File: src/rtl/xmr_tap_pkg.sv
// Shared types and the channel extraction helper for the XMR tap capture block.
package xmr_tap_pkg;

   typedef enum logic [1:0] {
      IDLE    = 2'd0,
      ARMED   = 2'd1,
      CAPTURE = 2'd2,
      DRAIN   = 2'd3
   } state_e;

   typedef enum logic [1:0] {
      MODE_CHANGE = 2'd0,
      MODE_MATCH  = 2'd1,
      MODE_IMM    = 2'd2,
      MODE_RSVD   = 2'd3
   } mode_e;

   // Upper bounds for the helper below; callers widen their bus to these.
   localparam int unsigned XMR_MAX_BUS_W  = 1024;
   localparam int unsigned XMR_MAX_DATA_W = 64;

   // Return channel k (w bits wide) of a flattened probe bus, zero-extended.
   function automatic logic [XMR_MAX_DATA_W-1:0] xmr_chan(
      input logic [XMR_MAX_BUS_W-1:0] bus,
      input int unsigned              k,
      input int unsigned              w
   );
      logic [XMR_MAX_BUS_W-1:0]  shifted;
      logic [XMR_MAX_DATA_W-1:0] res;
      shifted = bus >> (k * w);
      res     = '0;
      for (int unsigned i = 0; i < XMR_MAX_DATA_W; i++) begin
         if (i < w) res[i] = shifted[i];
      end
      return res;
   endfunction

endpackage

File: src/rtl/xmr_tap_capture_if.sv
// Valid/ready read port carrying captured samples out of the tap.
interface xmr_tap_capture_if #(
   parameter int DATA_W = 8
);
   logic              rd_valid;
   logic              rd_ready;
   logic [DATA_W-1:0] rd_data;
   logic              rd_last;

   modport master (output rd_valid, output rd_data, output rd_last, input rd_ready);
   modport slave  (input rd_valid, input rd_data, input rd_last, output rd_ready);
endinterface

File: src/rtl/xmr_tap_buf.sv
// Capture storage: one write port, one registered read port, no reset on the array.
module xmr_tap_buf #(
   parameter int DATA_W = 8,
   parameter int DEPTH  = 16,
   parameter int PTR_W  = $clog2(DEPTH)
) (
   input  logic              clk,
   input  logic              we_i,
   input  logic [PTR_W-1:0]  waddr_i,
   input  logic [DATA_W-1:0] wdata_i,
   input  logic              re_i,
   input  logic [PTR_W-1:0]  raddr_i,
   output logic [DATA_W-1:0] rdata_o
);

   logic [DATA_W-1:0] mem [DEPTH];

   // Write port.
   always_ff @(posedge clk) begin
      if (we_i) mem[waddr_i] <= wdata_i;
   end

   // Registered read; rdata_o holds while re_i is low.
   always_ff @(posedge clk) begin
      if (re_i) rdata_o <= mem[raddr_i];
   end

endmodule

File: src/rtl/xmr_tap_capture.sv
// Triggered multi-channel capture of flattened XMR export probes with a buffered drain port.
module xmr_tap_capture
   import xmr_tap_pkg::*;
#(
   parameter int NUM_CH = 4,
   parameter int DATA_W = 8,
   parameter int DEPTH  = 16,
   parameter int CH_W   = (NUM_CH > 1) ? $clog2(NUM_CH) : 1,
   parameter int PTR_W  = $clog2(DEPTH)
) (
   input  logic                     clk,
   input  logic                     rst_n,
   input  logic [NUM_CH*DATA_W-1:0] probe_i,
   input  logic [CH_W-1:0]          cfg_ch_i,
   input  logic [1:0]               cfg_mode_i,
   input  logic [DATA_W-1:0]        cfg_match_i,
   input  logic                     arm_i,
   input  logic                     abort_i,
   output logic [1:0]               state_o,
   xmr_tap_capture_if.master        rd_if
);

   localparam logic [PTR_W-1:0] PTR_LAST = PTR_W'(DEPTH - 1);

   state_e            state_q, state_d;
   logic [CH_W-1:0]   ch_q, ch_d;
   mode_e             mode_q, mode_d;
   logic [DATA_W-1:0] match_q, match_d;
   logic [DATA_W-1:0] prev_q, prev_d;
   logic [PTR_W-1:0]  wr_ptr_q, wr_ptr_d;
   logic [PTR_W-1:0]  rd_ptr_q, rd_ptr_d;
   logic              rd_valid_q, rd_valid_d;
   logic              rd_last_q, rd_last_d;

   logic [XMR_MAX_BUS_W-1:0] probe_ext;
   logic [DATA_W-1:0]        sel;
   logic [DATA_W-1:0]        arm_sel;
   logic                     trig;
   logic                     we;
   logic [PTR_W-1:0]         waddr;
   logic                     re;
   logic [PTR_W-1:0]         raddr;
   logic [DATA_W-1:0]        buf_rdata;

   assign probe_ext = XMR_MAX_BUS_W'(probe_i);
   // Out-of-range selects fall back to channel 0.
   assign sel     = DATA_W'(xmr_chan(probe_ext, (32'(ch_q) < NUM_CH) ? 32'(ch_q) : 32'd0, DATA_W));
   // Channel seen through the select being armed, so change mode starts from a coherent prev.
   assign arm_sel = DATA_W'(xmr_chan(probe_ext, (32'(cfg_ch_i) < NUM_CH) ? 32'(cfg_ch_i) : 32'd0, DATA_W));

   // State and datapath registers.
   always_ff @(posedge clk or negedge rst_n) begin
      if (!rst_n) begin
         state_q    <= IDLE;
         ch_q       <= '0;
         mode_q     <= MODE_CHANGE;
         match_q    <= '0;
         prev_q     <= '0;
         wr_ptr_q   <= '0;
         rd_ptr_q   <= '0;
         rd_valid_q <= 1'b0;
         rd_last_q  <= 1'b0;
      end else begin
         state_q    <= state_d;
         ch_q       <= ch_d;
         mode_q     <= mode_d;
         match_q    <= match_d;
         prev_q     <= prev_d;
         wr_ptr_q   <= wr_ptr_d;
         rd_ptr_q   <= rd_ptr_d;
         rd_valid_q <= rd_valid_d;
         rd_last_q  <= rd_last_d;
      end
   end

   // Next-state, trigger, buffer control and read handshake.
   always_comb begin
      state_d    = state_q;
      ch_d       = ch_q;
      mode_d     = mode_q;
      match_d    = match_q;
      prev_d     = sel;
      wr_ptr_d   = wr_ptr_q;
      rd_ptr_d   = rd_ptr_q;
      rd_valid_d = rd_valid_q;
      rd_last_d  = rd_last_q;
      trig       = 1'b0;
      we         = 1'b0;
      waddr      = wr_ptr_q;
      re         = 1'b0;
      raddr      = rd_ptr_q;

      case (state_q)
         IDLE: begin
            if (arm_i) begin
               state_d  = ARMED;
               ch_d     = cfg_ch_i;
               mode_d   = mode_e'(cfg_mode_i);
               match_d  = cfg_match_i;
               prev_d   = arm_sel;
               wr_ptr_d = '0;
               rd_ptr_d = '0;
            end
         end
         ARMED: begin
            case (mode_q)
               MODE_CHANGE: trig = (sel != prev_q);
               MODE_MATCH:  trig = (sel == match_q);
               default:     trig = 1'b1;
            endcase
            if (trig) begin
               we       = 1'b1;
               waddr    = '0;
               wr_ptr_d = PTR_W'(1);
               state_d  = CAPTURE;
            end
         end
         CAPTURE: begin
            we       = 1'b1;
            waddr    = wr_ptr_q;
            wr_ptr_d = wr_ptr_q + PTR_W'(1);
            if (wr_ptr_q == PTR_LAST) begin
               // Prefetch entry 0 so it is valid on the first DRAIN cycle.
               state_d    = DRAIN;
               re         = 1'b1;
               raddr      = '0;
               rd_ptr_d   = PTR_W'(1);
               rd_valid_d = 1'b1;
               rd_last_d  = 1'b0;
            end
         end
         DRAIN: begin
            if (rd_valid_q && rd_if.rd_ready) begin
               if (rd_last_q) begin
                  rd_valid_d = 1'b0;
                  rd_last_d  = 1'b0;
                  rd_ptr_d   = '0;
                  state_d    = IDLE;
               end else begin
                  re        = 1'b1;
                  raddr     = rd_ptr_q;
                  rd_last_d = (rd_ptr_q == PTR_LAST);
                  rd_ptr_d  = rd_ptr_q + PTR_W'(1);
               end
            end
         end
         default: state_d = IDLE;
      endcase

      // Abort overrides everything above, including a same-cycle arm.
      if (abort_i) begin
         state_d    = IDLE;
         ch_d       = ch_q;
         mode_d     = mode_q;
         match_d    = match_q;
         prev_d     = sel;
         wr_ptr_d   = '0;
         rd_ptr_d   = '0;
         rd_valid_d = 1'b0;
         rd_last_d  = 1'b0;
         we         = 1'b0;
         re         = 1'b0;
      end
   end

   xmr_tap_buf #(
      .DATA_W (DATA_W),
      .DEPTH  (DEPTH),
      .PTR_W  (PTR_W)
   ) u_buf (
      .clk     (clk),
      .we_i    (we),
      .waddr_i (waddr),
      .wdata_i (sel),
      .re_i    (re),
      .raddr_i (raddr),
      .rdata_o (buf_rdata)
   );

   assign state_o        = state_q;
   assign rd_if.rd_valid = rd_valid_q;
   assign rd_if.rd_last  = rd_last_q;
   // Data is forced to zero whenever nothing is presented, including straight out of reset.
   assign rd_if.rd_data  = rd_valid_q ? buf_rdata : '0;

endmodule
File: src/flat_wrapper.sv
// flat-port wrapper written by rule: the top's interface ports become plain ports
module xmr_tap_capture_flat import xmr_tap_pkg::*;
#(
   parameter int NUM_CH = 4,
   parameter int DATA_W = 8,
   parameter int DEPTH  = 16,
   parameter int CH_W   = (NUM_CH > 1) ? $clog2(NUM_CH) : 1,
   parameter int PTR_W  = $clog2(DEPTH)
)
  (clk, rst_n, probe_i, cfg_ch_i, cfg_mode_i, cfg_match_i, arm_i, abort_i, state_o, rd_if_rd_valid, rd_if_rd_data, rd_if_rd_last, rd_if_rd_ready);
  xmr_tap_capture_if #(.DATA_W(DATA_W)) rd_if_i ();
  input  logic clk;
  input  logic rst_n;
  input  logic [NUM_CH*DATA_W-1:0] probe_i;
  input  logic [CH_W-1:0] cfg_ch_i;
  input  logic [1:0] cfg_mode_i;
  input  logic [DATA_W-1:0] cfg_match_i;
  input  logic arm_i;
  input  logic abort_i;
  output logic [1:0] state_o;
  output wire logic [$bits(rd_if_i.rd_valid)-1:0] rd_if_rd_valid;
  output wire logic [$bits(rd_if_i.rd_data)-1:0] rd_if_rd_data;
  output wire logic [$bits(rd_if_i.rd_last)-1:0] rd_if_rd_last;
  input wire logic [$bits(rd_if_i.rd_ready)-1:0] rd_if_rd_ready;
  assign rd_if_rd_valid = rd_if_i.rd_valid;
  assign rd_if_rd_data = rd_if_i.rd_data;
  assign rd_if_rd_last = rd_if_i.rd_last;
  assign rd_if_i.rd_ready = rd_if_rd_ready;
  xmr_tap_capture #(.NUM_CH(NUM_CH), .DATA_W(DATA_W), .DEPTH(DEPTH), .CH_W(CH_W), .PTR_W(PTR_W)) u_core (.clk(clk), .rst_n(rst_n), .probe_i(probe_i), .cfg_ch_i(cfg_ch_i), .cfg_mode_i(cfg_mode_i), .cfg_match_i(cfg_match_i), .arm_i(arm_i), .abort_i(abort_i), .state_o(state_o), .rd_if(rd_if_i));
endmodule
File: config.mk
export PLATFORM = ihp-sg13g2
export DESIGN_NAME = xmr_tap_capture_flat
export DESIGN_NICKNAME = d
export VERILOG_FILES = /design/src/rtl/xmr_tap_pkg.sv /design/src/rtl/xmr_tap_capture_if.sv /design/src/rtl/xmr_tap_buf.sv /design/src/rtl/xmr_tap_capture.sv /design/src/flat_wrapper.sv
export SDC_FILE = /design/constraint.sdc
export NUM_CORES = 1
export LEC_CHECK = 0
export ABC_AREA = 1
export ABC_CLOCK_PERIOD_IN_PS = 4100
export CAP_MARGIN = 20
export CELL_PAD_IN_SITES_DETAIL_PLACEMENT = 1
export CELL_PAD_IN_SITES_GLOBAL_PLACEMENT = 2
export CORE_MARGIN = 25
export CORE_UTILIZATION = 40
export CTS_BUF_LIST = sg13g2_buf_16
export DETAILED_ROUTE_END_ITERATION = 12
export DONT_BUFFER_PORTS = 1
export GPL_TIMING_DRIVEN = 0
export PLACE_DENSITY = 0.86
export SYNTH_ARGS = -nofsm -noshare
export SYNTH_HDL_FRONTEND = slang
export SYNTH_SLANG_ARGS = --single-unit
File: constraint.sdc
create_clock -name clk -period 4.1 [get_ports clk]
set_input_delay 0.41 -clock clk [delete_from_list [all_inputs] [get_ports clk]]
set_output_delay 0.41 -clock clk [all_outputs]
set_load 0.005 [all_outputs]
---- Word-level counts from Yosys, hierarchy flattened ----
Memory sizes are Yosys's and may differ from the RTL's. A register that Yosys moved wholly into a read port is not among the register bits.
Index checks and enable logic that the tools add are counted.
word-level totals
  bits in registers ....................... 32
  memory bits (writable) .................. 128
  input port bits ......................... 49
  word-level logic and storage cells ...... 86
  memories ................................ 1
operators by class
  add/sub/neg operators ................... 2
  eq/ne operators ......................... 13
  shift operators ......................... 2
  muxes and demuxes ....................... 46
  bitwise logic cells ..................... 1
  reductions and logical operators ........ 12
memories
  name              depth  bits a word  rd ports  clocked after memory_dff  wr ports  RTL line           text
  u_core.u_buf.mem  16     8            1         1                         1         xmr_tap_buf.sv:16  logic [DATA_W-1:0] mem [DEPTH];
operator list
  kind                                                   count
  right shift 32 x 5 -> 8 bit                            2
  2-to-1 mux 4 bit                                       11
  2-to-1 mux 8 bit                                       4
  case mux 4 bit (3 select lines)                        2
  2-to-1 mux 1 bit                                       17
  2-to-1 mux 2 bit                                       6
  inequality test 3 x 2 -> 1 bit, second input constant  4
  case mux 1 bit (2 select lines)                        5
  AND reduction 3 bit                                    3
  adder 4 x 1 -> 4 bit, second input constant            2
  == test 4 bit, second input constant                   2
  == test 8 bit                                          1
  inequality test 8 bit                                  1
  case mux 2 bit (4 select lines)                        1
  AND reduction 4 bit                                    2
  nonzero test 4 bit                                     2
  AND reduction 5 bit                                    1
  == test 2 x 1 -> 1 bit, second input constant          2
  == test 2 bit, second input constant                   2
  zero test 2 bit                                        2
  inequality test 3 bit, second input constant           1
  nonzero test 3 bit                                     1
  logical AND 1 bit                                      1
  NOT 1 bit                                              1

---- Depth between registers and ports, before layout ----
Gate-level depths: netlist of the first run.
  depth after elaboration ................. 9
  gate-level depth with buffers ........... 19
  depth with buffers taken out ............ 17

---- By module ----
From an unflattened synthesis of the first run, not the netlist that was laid out.
second synthesis, totals
  cells, all modules ...................... 1168
  area, all modules ....................... 16723.2 um^2
by module, submodules not included
  module           instances  cells each  area each (um^2)  sequential area each (um^2)
  xmr_tap_buf      1          818         12423.2           6662.5
  xmr_tap_capture  1          350         4300.1            1567.6

---- Worst setup path before layout of the first run ----
Ideal clock, no wire load.
  path kind ............................... in2reg
  start ................................... input probe_i[15]
  end ..................................... memory u_core.u_buf.mem[1][6]
  library setup time ...................... 128 ps
  data arrival time ....................... 1551 ps
  data required time ...................... 3972 ps
  setup slack ............................. 2422 ps
  stages .................................. 15
  path buffers ............................ 2
  cells stage by stage .................... nand2_1 -> nand3_1 -> nand2_2 -> nand2_1 -> nand2_1 -> nand3_1 -> nor2b_2 -> a21oi_2 -> nand2_2 -> nand2_2 -> o21ai_1 -> buf_8 -> nand2_2 -> buf_8 -> o21ai_1
on the way
  cells in the longest elaborated chain, start to end .. 9
  elaborated cells between the ends (all ways) .. 12
ends and longest elaborated chain
  element                                                        RTL line                                        text
  from (decl)                                                    flat_wrapper.sv:14                              input logic [NUM_CH*DATA_W-1:0] probe_i;
  right shift 32 x 5 -> 8 bit (*)                                xmr_tap_pkg.sv:30                               shifted = bus >> (k * w);
  == test 8 bit / inequality test 8 bit (equally long branches)  xmr_tap_capture.sv:108, xmr_tap_capture.sv:107
  case mux 1 bit (2 select lines) (*)                            xmr_tap_capture.sv:106                          case (mode_q)
  2-to-1 mux 1 bit (*)                                           xmr_tap_capture.sv:93                           case (state_q)
  2-to-1 mux 1 bit                                               xmr_tap_capture.sv:111                          if (trig) begin
  case mux 1 bit (2 select lines)                                xmr_tap_capture.sv:93
  2-to-1 mux 1 bit                                               xmr_tap_capture.sv:151                          if (abort_i) begin
  2-to-1 mux 1 bit                                               xmr_tap_buf.sv:20                               if (we_i) mem[waddr_i] <= wdata_i;
  2-to-1 mux 1 bit (not written as such)                         xmr_tap_buf.sv:20
  to (decl)                                                      xmr_tap_buf.sv:16
Every way passes the cells marked *; elsewhere a longest branch is shown, timed or not. The select of a mux whose other input is x is not followed.

---- Worst setup path in the final report of the first run ----
  start ................................... register u_core.ch_q[1]
  end ..................................... memory u_core.u_buf.mem[13][4]
on the way
  cells in the longest elaborated chain, start to end .. 9
  elaborated cells between the ends (all ways) .. 12
ends and longest elaborated chain
  element                                                        RTL line                                        text
  from (decl)                                                    xmr_tap_capture.sv:26                           logic [CH_W-1:0] ch_q, ch_d;
  from (signal assigned)                                         xmr_tap_capture.sv:65                           ch_q <= ch_d;
  right shift 32 x 5 -> 8 bit (*)                                xmr_tap_pkg.sv:30
  == test 8 bit / inequality test 8 bit (equally long branches)  xmr_tap_capture.sv:108, xmr_tap_capture.sv:107
  case mux 1 bit (2 select lines)                                xmr_tap_capture.sv:106
  2-to-1 mux 1 bit                                               xmr_tap_capture.sv:93
  2-to-1 mux 1 bit                                               xmr_tap_capture.sv:111
  case mux 1 bit (2 select lines)                                xmr_tap_capture.sv:93
  2-to-1 mux 1 bit                                               xmr_tap_capture.sv:151
  2-to-1 mux 1 bit                                               xmr_tap_buf.sv:20
  2-to-1 mux 1 bit (not written as such)                         xmr_tap_buf.sv:20
Marked as above.

==> flow_summary.yaml, run 1 <==
global_route:
  grt_start_max_net_pins: 33
  track_usage_pct: 9.79
  metal4_usage_pct: 0.0665
  overflow: 0
  gr-usage-metal2_pct: 24.0
  antenna_found_initial: 0
  grt_pass1_wl_mm: 70.4
  globalRoutemetal3Util_pct: 15.9
  grt_pass1_vias: 9115
  busiest_layer: "Metal2"
die:
  die_h_um: 256
  dieArea_um2: 65400
  die_w_um: 256
  rows: 54
  num_tap_cells: 0
  ios: 61
  core_area_um2: 41800
  initial_core_util_pct: 40.5
clock_network:
  cts_buffers: 49
  postCtsSetupBuffers: 0
  cts_resized: 0
  cts_tree: "done"
  clock_sinks: 168
  cts_htree_levels: 5
  hold_buffers: 0
  clockBufferDepth: 3
  cts-root-buf: "buf_16"
  insertion_delay_ns: 0.29
  clk_pin_slew_ns: 0.02
critical_path:
  start_kind: "flop"
  worstPathMaxFanout: 8
  crit_required_ns: 4.26
  reg2reg_slack_ns: 1.13
  arrival_ns: 3.13
  crit_chain: "buf_8 -> buf_1 -> inv_4 -> buf_1 -> nand3_1 -> nand2_2 -> inv_2 -> a21oi_1 -> nand2_1 -> nor2_1 -> nand2_1 -> nand2_2 -> nand2_2 -> nand2_2 -> nand2_1 -> nor2_1 -> buf_4 -> buf_1 -> buf_4 -> buf_1 -> nand3_1 -> nand2_1"
  critPathKind: "flop to flop"
  r2r_end: "u_core.u_buf.mem[13][4]"
  reg2reg_depth: 22
  cpPeakStageDelay_ns: 0.26
  r2r_start: "u_core.ch_q[1]"
  end_kind: "flop"
  critPathTopFamily: "buffers and inverters"
  worst-path-buf-inv: 9
  startpoint: "u_core.ch_q[1]"
  cp_slowest_cell: "buf_1"
logic_synthesis:
  ys_seq_area_share_pct: 48.6
  yosys.cell_count.top_type: "nand2_1"
  yosys_warnings: 1
  synthCells: 1177
  synth_area_leaders: "dfrbpq_1 49%, nand2_1 14%, nand3_1 8.3%, a21oi_1 4.0%, o21ai_1 3.9%"
  synth_ff_type: "dfrbpq_1"
  ys_ff_latch: 168
  netlist_area_um2: 16900
  synth.distinct_cells: 36
  synth_area_per_cell_um2: 14.4
  ys_top_cells_by_count: "318 x nand2_1, 168 x dfrbpq_1, 155 x nand3_1"
  synth_area_leader_cell: "dfrbpq_1"
  synth_top_cell_area_share_pct: 48.6
final_layout:
  drive_gt1_share_pct: 8.33
  area_growth_pct: 22.2
  antenna_cells: 0
  final_cells: 1440
  fin_nets: 1483
sta:
  fin_crit_sh_pct: 72.4
  rsz0062_at_grt: "no"
  maxSlewHeadroom_pct: 79.5
  tightest_slew_ns: 0.515
  finClkSkew_ns: 0.00443
  fmax_mhz: 337
  drv_slew: 0
  fin_tns_setup_ns: 0
  drv_fanout: 1
  setup_violations: 0
  finalWorstPathRequiredPeriod_ns: 2.97
  report.final.hold_viol_count: 0
detailed_routing:
  metal3_length_mm: 21.8
  metal4_wirelength_mm: 1.84
  drc_errors: 0
  ant_nets: 0
  dr.first_iter.drc_count: 471
  drt-total-wl_mm: 48.1
  wl_per_cell_um: 33.4
  via_count: 8747
  first_pass_iters: 5
  viasPerCell: 6.07
  wl_metal2_mm: 24.5
placed_design:
  port_buffers: 0
  dp_hpwl_mm: 37.5
  placed_cells: 1383
  gp_congestion: 0.512
run:
  max_cap_viol_count: 0
pwr:
  power_density_nw_per_um2: 311
  peakVddDrop_mv: 3.70
  leakagePower_uw: 1.30
outcome:
  violations: "fanout limit"
  status: "complete, but fails checks"
min_path:
  min_path_type: "input port to asynchronous set/reset pin"
## registers in the layout, indices dropped and copies added, names as in the netlist
signal	flops
u_core.ch_q	2
u_core.match_q	8
u_core.mode_q	2
u_core.prev_q	8
u_core.rd_if.rd_last	1
u_core.rd_if.rd_valid	1
u_core.rd_ptr_q	4
u_core.state_o	2
u_core.u_buf.mem	128
u_core.u_buf.rdata_o	8
u_core.wr_ptr_q	4
## power by group
part | total [uW] | internal [uW] | switching (uW)
Sequential | 2640 | 2550 | 89.9
Clock | 2410 | 1740 | 674
Combinational | 1390 | 434 | 957
## cells in the final DEF (no fill, tap or decap), types with 6 or more instances in the layout
master	Yosys	routed
nand2_1	318	318
dfrbpq_1	168	168
nand3_1	155	155
tiehi	1	136
buf_1	47	118
inv_1	78	86
a21oi_1	74	74
o21ai_1	72	72
nand2b_1	63	63
buf_16	2	51
nor2_1	48	48
nand2_2	30	30
a22oi_1	22	22
a21o_1	18	18
buf_2	13	13
buf_4	12	12
mux2_1	8	8
xor2_1	7	7
a221oi_1	6	6
## worst max path at each step
stage,to,slack [ns],cells after the start
after floorplan,u_core.u_buf.mem[1][6],2.42,15
after global placement,u_core.u_buf.mem[0][2],1.86,16
after detailed placement,u_core.u_buf.mem[13][2],1.14,22
after CTS,u_core.u_buf.mem[13][2],1.11,22
after global routing,u_core.u_buf.mem[13][3],0.87,22
final,u_core.u_buf.mem[13][4],1.13,22
## metal layers
| layer | part of all wire (%) | vias up |
|---|---|---|
| Metal3 | 45 | 219 |
| Metal5 | 0 | - |
| Metal1 | - | 4377 |
| Metal4 | 3.8 | 0 |
| Metal2 | 51 | 4151 |
## through the flow
step	util [%]	hold WS (ns)	instance area (um^2)	total power (uW)	worst slack (ns)
final	49.5	0.222	20700	6440	1.13
after global routing	49.5	0.187	20700	6690	0.871
after CTS	49.5	0.197	20700	6450	1.11
after detailed placement	44.0	0.277	18400	4040	1.14
after global placement	42.8	0.273	17900	3940	1.86
after floorplan	-	0.263	17900	3470	2.42
## cells by family (layout without fill, tap and decap cells)
kind of cell | after synthesis | count (layout) | share of synthesized area (%)
xor gates and xnor gates | 8 | 8 | 0.686
AOI/OAI and AO/OA | 194 | 194 | 11.3
buffers and inverters | 161 | 289 | 7.83
DFF | 168 | 168 | 48.6
and+or+nand+nor | 637 | 637 | 30.7
other | 1 | 136 | 0.0429
muxes | 8 | 8 | 0.857
## area by class of cell
class,count,area [um^2]
inverter,82,484
buffer,79,842
fill,2924,21100
multi-input combinational,847,7370
clock inverter,8,43.5
sequential,168,8230
clock buffer,49,2220
timing repair buffer,71,515
tie,136,987
Note: power is estimated with default switching activity, not from simulation.
==> run 2: changes to the inputs <==
ABC_AREA = 0   (was 1)
ABC_CLOCK_PERIOD_IN_PS = 2600   (was 4100)
PLACE_DENSITY = 0.81   (was 0.86)
clock period = 2.6 ns   (was 4.1 ns; I/O delays follow)
==> flow_summary.yaml, run 2 <==
sta:
  finalWorstPathRequiredPeriod_ns: 2.40
  setup_violations: 0
  drv_fanout: 1
  finClkSkew_ns: 0.0122
  fin_ws_ns: 0.195
  tightest_slew_ns: 0.409
  maxSlewHeadroom_pct: 83.7
  fin_crit_sh_pct: 92.5
  fmax_mhz: 416
  fin_tns_setup_ns: 0
  report.final.hold_viol_count: 0
  rsz0062_at_grt: "no"
  drv_slew: 0
critical_path:
  worstPathMaxFanout: 8
  cpPeakStageDelay_ns: 0.27
  crit_chain: "buf_16 -> buf_4 -> mux4_1 -> buf_8 -> buf_2 -> xor2_1 -> nor4_2 -> a21o_2 -> buf_8 -> nand3_1 -> a221oi_1 -> buf_8 -> mux2_1"
  critPathTopFamily: "buffers and inverters"
  arrival_ns: 2.57
  worst-path-buf-inv: 6
  crit_required_ns: 2.76
  start_kind: "flop"
  end_kind: "flop"
  cpMostUsedCell: "buf_8"
  cp_slowest_cell: "mux4_1"
  critPathKind: "flop to flop"
die:
  core_area_um2: 39100
  die_w_um: 249
  num_tap_cells: 0
  dieArea_um2: 62100
  initial_core_util_pct: 40.7
  ios: 61
  die_h_um: 249
  rows: 52
placed_design:
  port_buffers: 0
  pre_cts_slack_ns: -0.141
  post_dp_cell_area_um2: 17200
  dp_hpwl_mm: 27.1
  gp_congestion: 0.564
min_path:
  min_path_type: "input port to asynchronous set/reset pin"
clock_network:
  cts-root-buf: "buf_16"
  cts_htree_levels: 5
  clk_pin_slew_ns: 0.02
  postCtsSetupBuffers: 0
  hold_buffers: 0
  insertion_delay_ns: 0.30
  cts_buffers: 49
  clock_sinks: 168
  clockBufferDepth: 3
  cts_tree: "done"
detailed_routing:
  metal4_wirelength_um: 180
  viasPerCell: 6.22
  ant_nets: 0
  wl_metal2_mm: 18.2
  via_count: 5744
  first_pass_iters: 4
  maxUsedRoutingLayer: "Metal4"
  drt-total-wl_mm: 35.7
  metal3_length_mm: 17.4
  drc_errors: 0
  dr.first_iter.drc_count: 196
  wl_per_cell_um: 38.7
logic_synthesis:
  synth_area_leaders: "dfrbpq_1 52%, mux2_1 22%, mux4_1 7.9%, buf_1 2.1%, o21ai_1 1.7%"
  synth_area_per_cell_um2: 23.2
  synth.distinct_cells: 33
  synth_area_leader_cell: "dfrbpq_1"
  netlist_area_um2: 15900
  yosys.cell_count.top_type: "mux2_1"
  ys_ff_latch: 168
  ys_seq_area_share_pct: 51.8
  synth_top_cell_area_share_pct: 51.8
  synthCells: 685
  synth_ff_type: "dfrbpq_1"
  ys_top_cells_by_count: "195 x mux2_1, 168 x dfrbpq_1, 47 x buf_1"
  yosys_warnings: 1
global_route:
  track_usage_pct: 7.76
  grt_pass1_vias: 6547
  antenna_found_initial: 0
  grt_pass1_wl_mm: 52.4
  grt_start_max_net_pins: 33
  overflow: 0
final_layout:
  utilization_pct: 49.9
  stdcell_area_um2: 19500
  final_cell_mix: "195 x mux2_1, 168 x dfrbpq_1, 136 x tiehi, 85 x buf_1, 50 x buf_16"
  antenna_cells: 0
  area_growth_pct: 22.7
  largest_register_ffs: 128
  drive_gt1_share_pct: 9.63
  final_common_cell: "mux2_1"
  top_register: "u_core.u_buf.mem"
  fin_nets: 967
pwr:
  report.power.total_uw: 10400
  leakagePower_uw: 1.30
  power_density_nw_per_um2: 533
  peakVddDrop_mv: 6.26
run:
  max_cap_viol_count: 0
outcome:
  status: "complete, but fails checks"
  violations: "fanout limit"
run 2: per-stage QoR:
step	std cells	hold WS (ns)
3_5_place_dp	867	0.307
3_3_place_gp	820	0.302
5_1_grt	924	0.0530
4_1_cts	924	0.0680
6_report	924	0.0753
2_1_floorplan	820	0.290
run 2: final timing paths:
| kind | startpoint | end | slack (ns) | depth (start not counted) |
|---|---|---|---|---|
| setup reg to reg | u_core.ch_q[0] | u_core.u_buf.mem[8][2] | 0.20 | 13 |
| min in group clk | cfg_mode_i[1] | u_core.mode_q[1] | 0.10 | 1 |
| max in group asynchronous | rst_n | u_core.prev_q[6] | 2.50 | 0 |
| hold / removal | rst_n | u_core.wr_ptr_q[2] | 0.08 | 0 |
| setup / recovery | u_core.ch_q[0] | u_core.u_buf.mem[8][2] | 0.20 | 13 |
| hold reg to reg | u_core.u_buf.rdata_o[0] | u_core.u_buf.rdata_o[0] | 0.31 | 1 |
run 2: cell type report:
type,instances,area (um^2)
clock inverters,8,43.5
inverters,7,38.1
fillers,2335,19600
plain buffers,75,762
multi-input cells,434,6840
clock buffers,49,2220
flip-flops and latches,168,8230
tie cells,136,987
repair buffers,47,363
run 2: power breakdown:
part	switching (uW)	internal, uW
registers	203	4290
logic	1070	1040
clock network	1040	2740
total	2310	8070
run 2: repair_timing:
action	CTS	global route
setup endpoints to repair	64	58
pin swaps	0	1
gates resized for setup	2	8
hold endpoints to repair	0	0
run 2: per-layer routing:
metal / track usage [%] / up-vias
Metal5: 0 / -
Metal3: 13.7 / 34
Metal2: 17.7 / 2733
Metal4: 0.0907 / 0
Metal1: - / 2977
run 2: kinds of logic after synthesis:
logic type	count (synthesis)	synth area share [%]
xor gates and xnor gates	17	1.55
muxes	228	30.2
DFF	168	51.8
buffers and inverters	82	5.04
and+or+nand+nor	127	7.38
other	1	0.0457
AOI/OAI and AO/OA	62	3.96
==> run 3: changes to the inputs <==
BUFFER_PORTS_ARGS = -buffer_cell sg13g2_buf_2   (was unset)
DONT_BUFFER_PORTS = unset   (was 1)
PLACE_DENSITY = 0.83   (was 0.81)
==> flow_summary.yaml, run 3 (synthesized netlist as in run 2, its figures left out) <==
critical_path:
  crit_required_ns: 2.77
  arrival_ns: 2.59
  worstPathMaxFanout: 8
  critPathKind: "flop to flop"
  r2r_end: "u_core.u_buf.mem[8][5]"
  reg2reg_slack_ns: 0.18
  start_kind: "flop"
  end_kind: "flop"
  r2r_start: "u_core.ch_q[1]"
  reg2reg_depth: 13
die:
  initial_core_util_pct: 40.7
  core_area_um2: 39100
  die_w_um: 249
  rows: 52
  dieArea_um2: 62100
  die_h_um: 249
  num_tap_cells: 0
  ios: 61
global_route:
  grt_pass1_vias: 6745
  antenna_found_initial: 0
  overflow: 0
  metal4_usage_pct: 0.147
  globalRoutemetal3Util_pct: 14.1
  grt_start_max_net_pins: 17
  track_usage_pct: 8.01
  grt_pass1_wl_mm: 54.0
  busiest_layer: "Metal2"
  gr-usage-metal2_pct: 18.2
detailed_routing:
  via_count: 5981
  dr.first_iter.drc_count: 241
  first_pass_iters: 4
  drt-total-wl_mm: 36.9
  wl_per_cell_um: 37.4
  drc_errors: 0
  viasPerCell: 6.06
  ant_nets: 0
min_path:
  whs_path_depth: 2
  hp-start: "cfg_match_i[4]"
  min_to: "u_core.match_q[4]"
  min_path_type: "input port to flop"
outcome:
  violations: "fanout limit"
  status: "complete, but fails checks"
final_layout:
  antenna_cells: 0
  final_common_cell: "mux2_1"
  top_register: "u_core.u_buf.mem"
  utilization_pct: 51.3
  final_cell_mix: "195 x mux2_1, 167 x dfrbpq_1, 136 x tiehi, 91 x buf_1, 78 x buf_2"
  largest_register_ffs: 128
  fin_nets: 1030
  drive_gt1_share_pct: 14.9
  fillCellCount: 2358
  area_growth_pct: 26.3
sta:
  rsz0062_at_grt: "no"
  finClkSkew_ns: 0.00509
  maxSlewHeadroom_pct: 83.6
  fin_crit_sh_pct: 93.2
  drv_slew: 0
  finalWorstPathRequiredPeriod_ns: 2.42
  tightest_slew_ns: 0.410
  fin_ws_ns: 0.178
  drv_fanout: 1
  setup_violations: 0
  report.final.hold_viol_count: 0
  fin_tns_setup_ns: 0
  fmax_mhz: 413
pwr:
  power_density_nw_per_um2: 519
  peakVddDrop_mv: 6.04
  report.power.total_uw: 10400
  leakagePower_uw: 1.26
clock_network:
  clock_sinks: 168
  cts_tree: "done"
  cts_htree_levels: 5
  cts_buffers: 49
  hold_buffers: 0
  clockBufferDepth: 3
  cts-root-buf: "buf_16"
  clk_pin_slew_ns: 0.02
  insertion_delay_ns: 0.29
  postCtsSetupBuffers: 0
placed_design:
  pre_cts_slack_ns: -0.194
  dp_hpwl_mm: 27.9
  gp_congestion: 0.554
  port_buffers: 58
run:
  max_cap_viol_count: 0
run 3: cell count changes in the layout (fill, tap and decap cells not counted), sizes merged:
cell | previous run | this run
buf | 171 | 234
run 3: layout make-up:
cell class | instances | area [um^2] | share of cell area (%)
Sequential cell | 168 | 8230 | 41.1
Clock inverter | 8 | 43.5 | 0.217
Clock buffer | 49 | 2220 | 11.1
Inverter | 7 | 38.1 | 0.190
Buffer | 75 | 762 | 3.80
Tie cell | 136 | 987 | 4.92
Timing Repair Buffer | 110 | 924 | 4.61
Multi-Input combinational cell | 434 | 6840 | 34.1
run 3: power breakdown:
group	internal, uW	switching, uW
sequential	4290	202
combinational	1060	1080
clock	2740	1020
run 3: worst max-delay path by stage:
stage,slack (ns),depth (start not counted),start,endpoint
final,0.18,13,u_core.ch_q[1],u_core.u_buf.mem[8][5]
after global routing,0.005,13,u_core.ch_q[1],u_core.u_buf.mem[8][6]
after CTS,0.03,13,u_core.ch_q[0],u_core.u_buf.mem[8][4]
after detailed placement,-0.19,13,u_core.ch_q[0],u_core.u_buf.mem[8][5]
after global placement,0.48,11,u_core.ch_q[0],u_core.u_buf.mem[8][4]
after floorplan,0.78,11,u_core.ch_q[0],u_core.u_buf.mem[12][3]
run 3: timing repair:
item,4_1_cts,5_1_grt
resized for setup,4,6
endpoints found under the setup margin,64,40
pin swaps,1,3
run 3: per-stage QoR:
stage,cells,hold WS [ns],cell area [um^2]
after detailed placement,930,0.310,17800
after floorplan,820,0.290,16900
after global routing,987,0.121,20100
after CTS,987,0.140,20000
after global placement,878,0.299,17400
final,987,0.164,20100
run 3: worst max-delay path: stages (launching register included):
cell and delay (ns):
dfrbpq_1 0.20, buf_4 0.11, buf_1 0.22, mux4_1 0.20, buf_4 0.11, buf_2 0.15
xor2_1 0.13, nor4_2 0.19, a21o_2 0.18, buf_8 0.09, nand3_1 0.12, a221oi_1 0.26
buf_8 0.17, mux2_1 0.17
run 3: metal layers:
metal   wire, um  vias up
Metal2     18400     2821
Metal1         -     3092
Metal4       456        4
Metal3     18000       64
Metal5        35        -
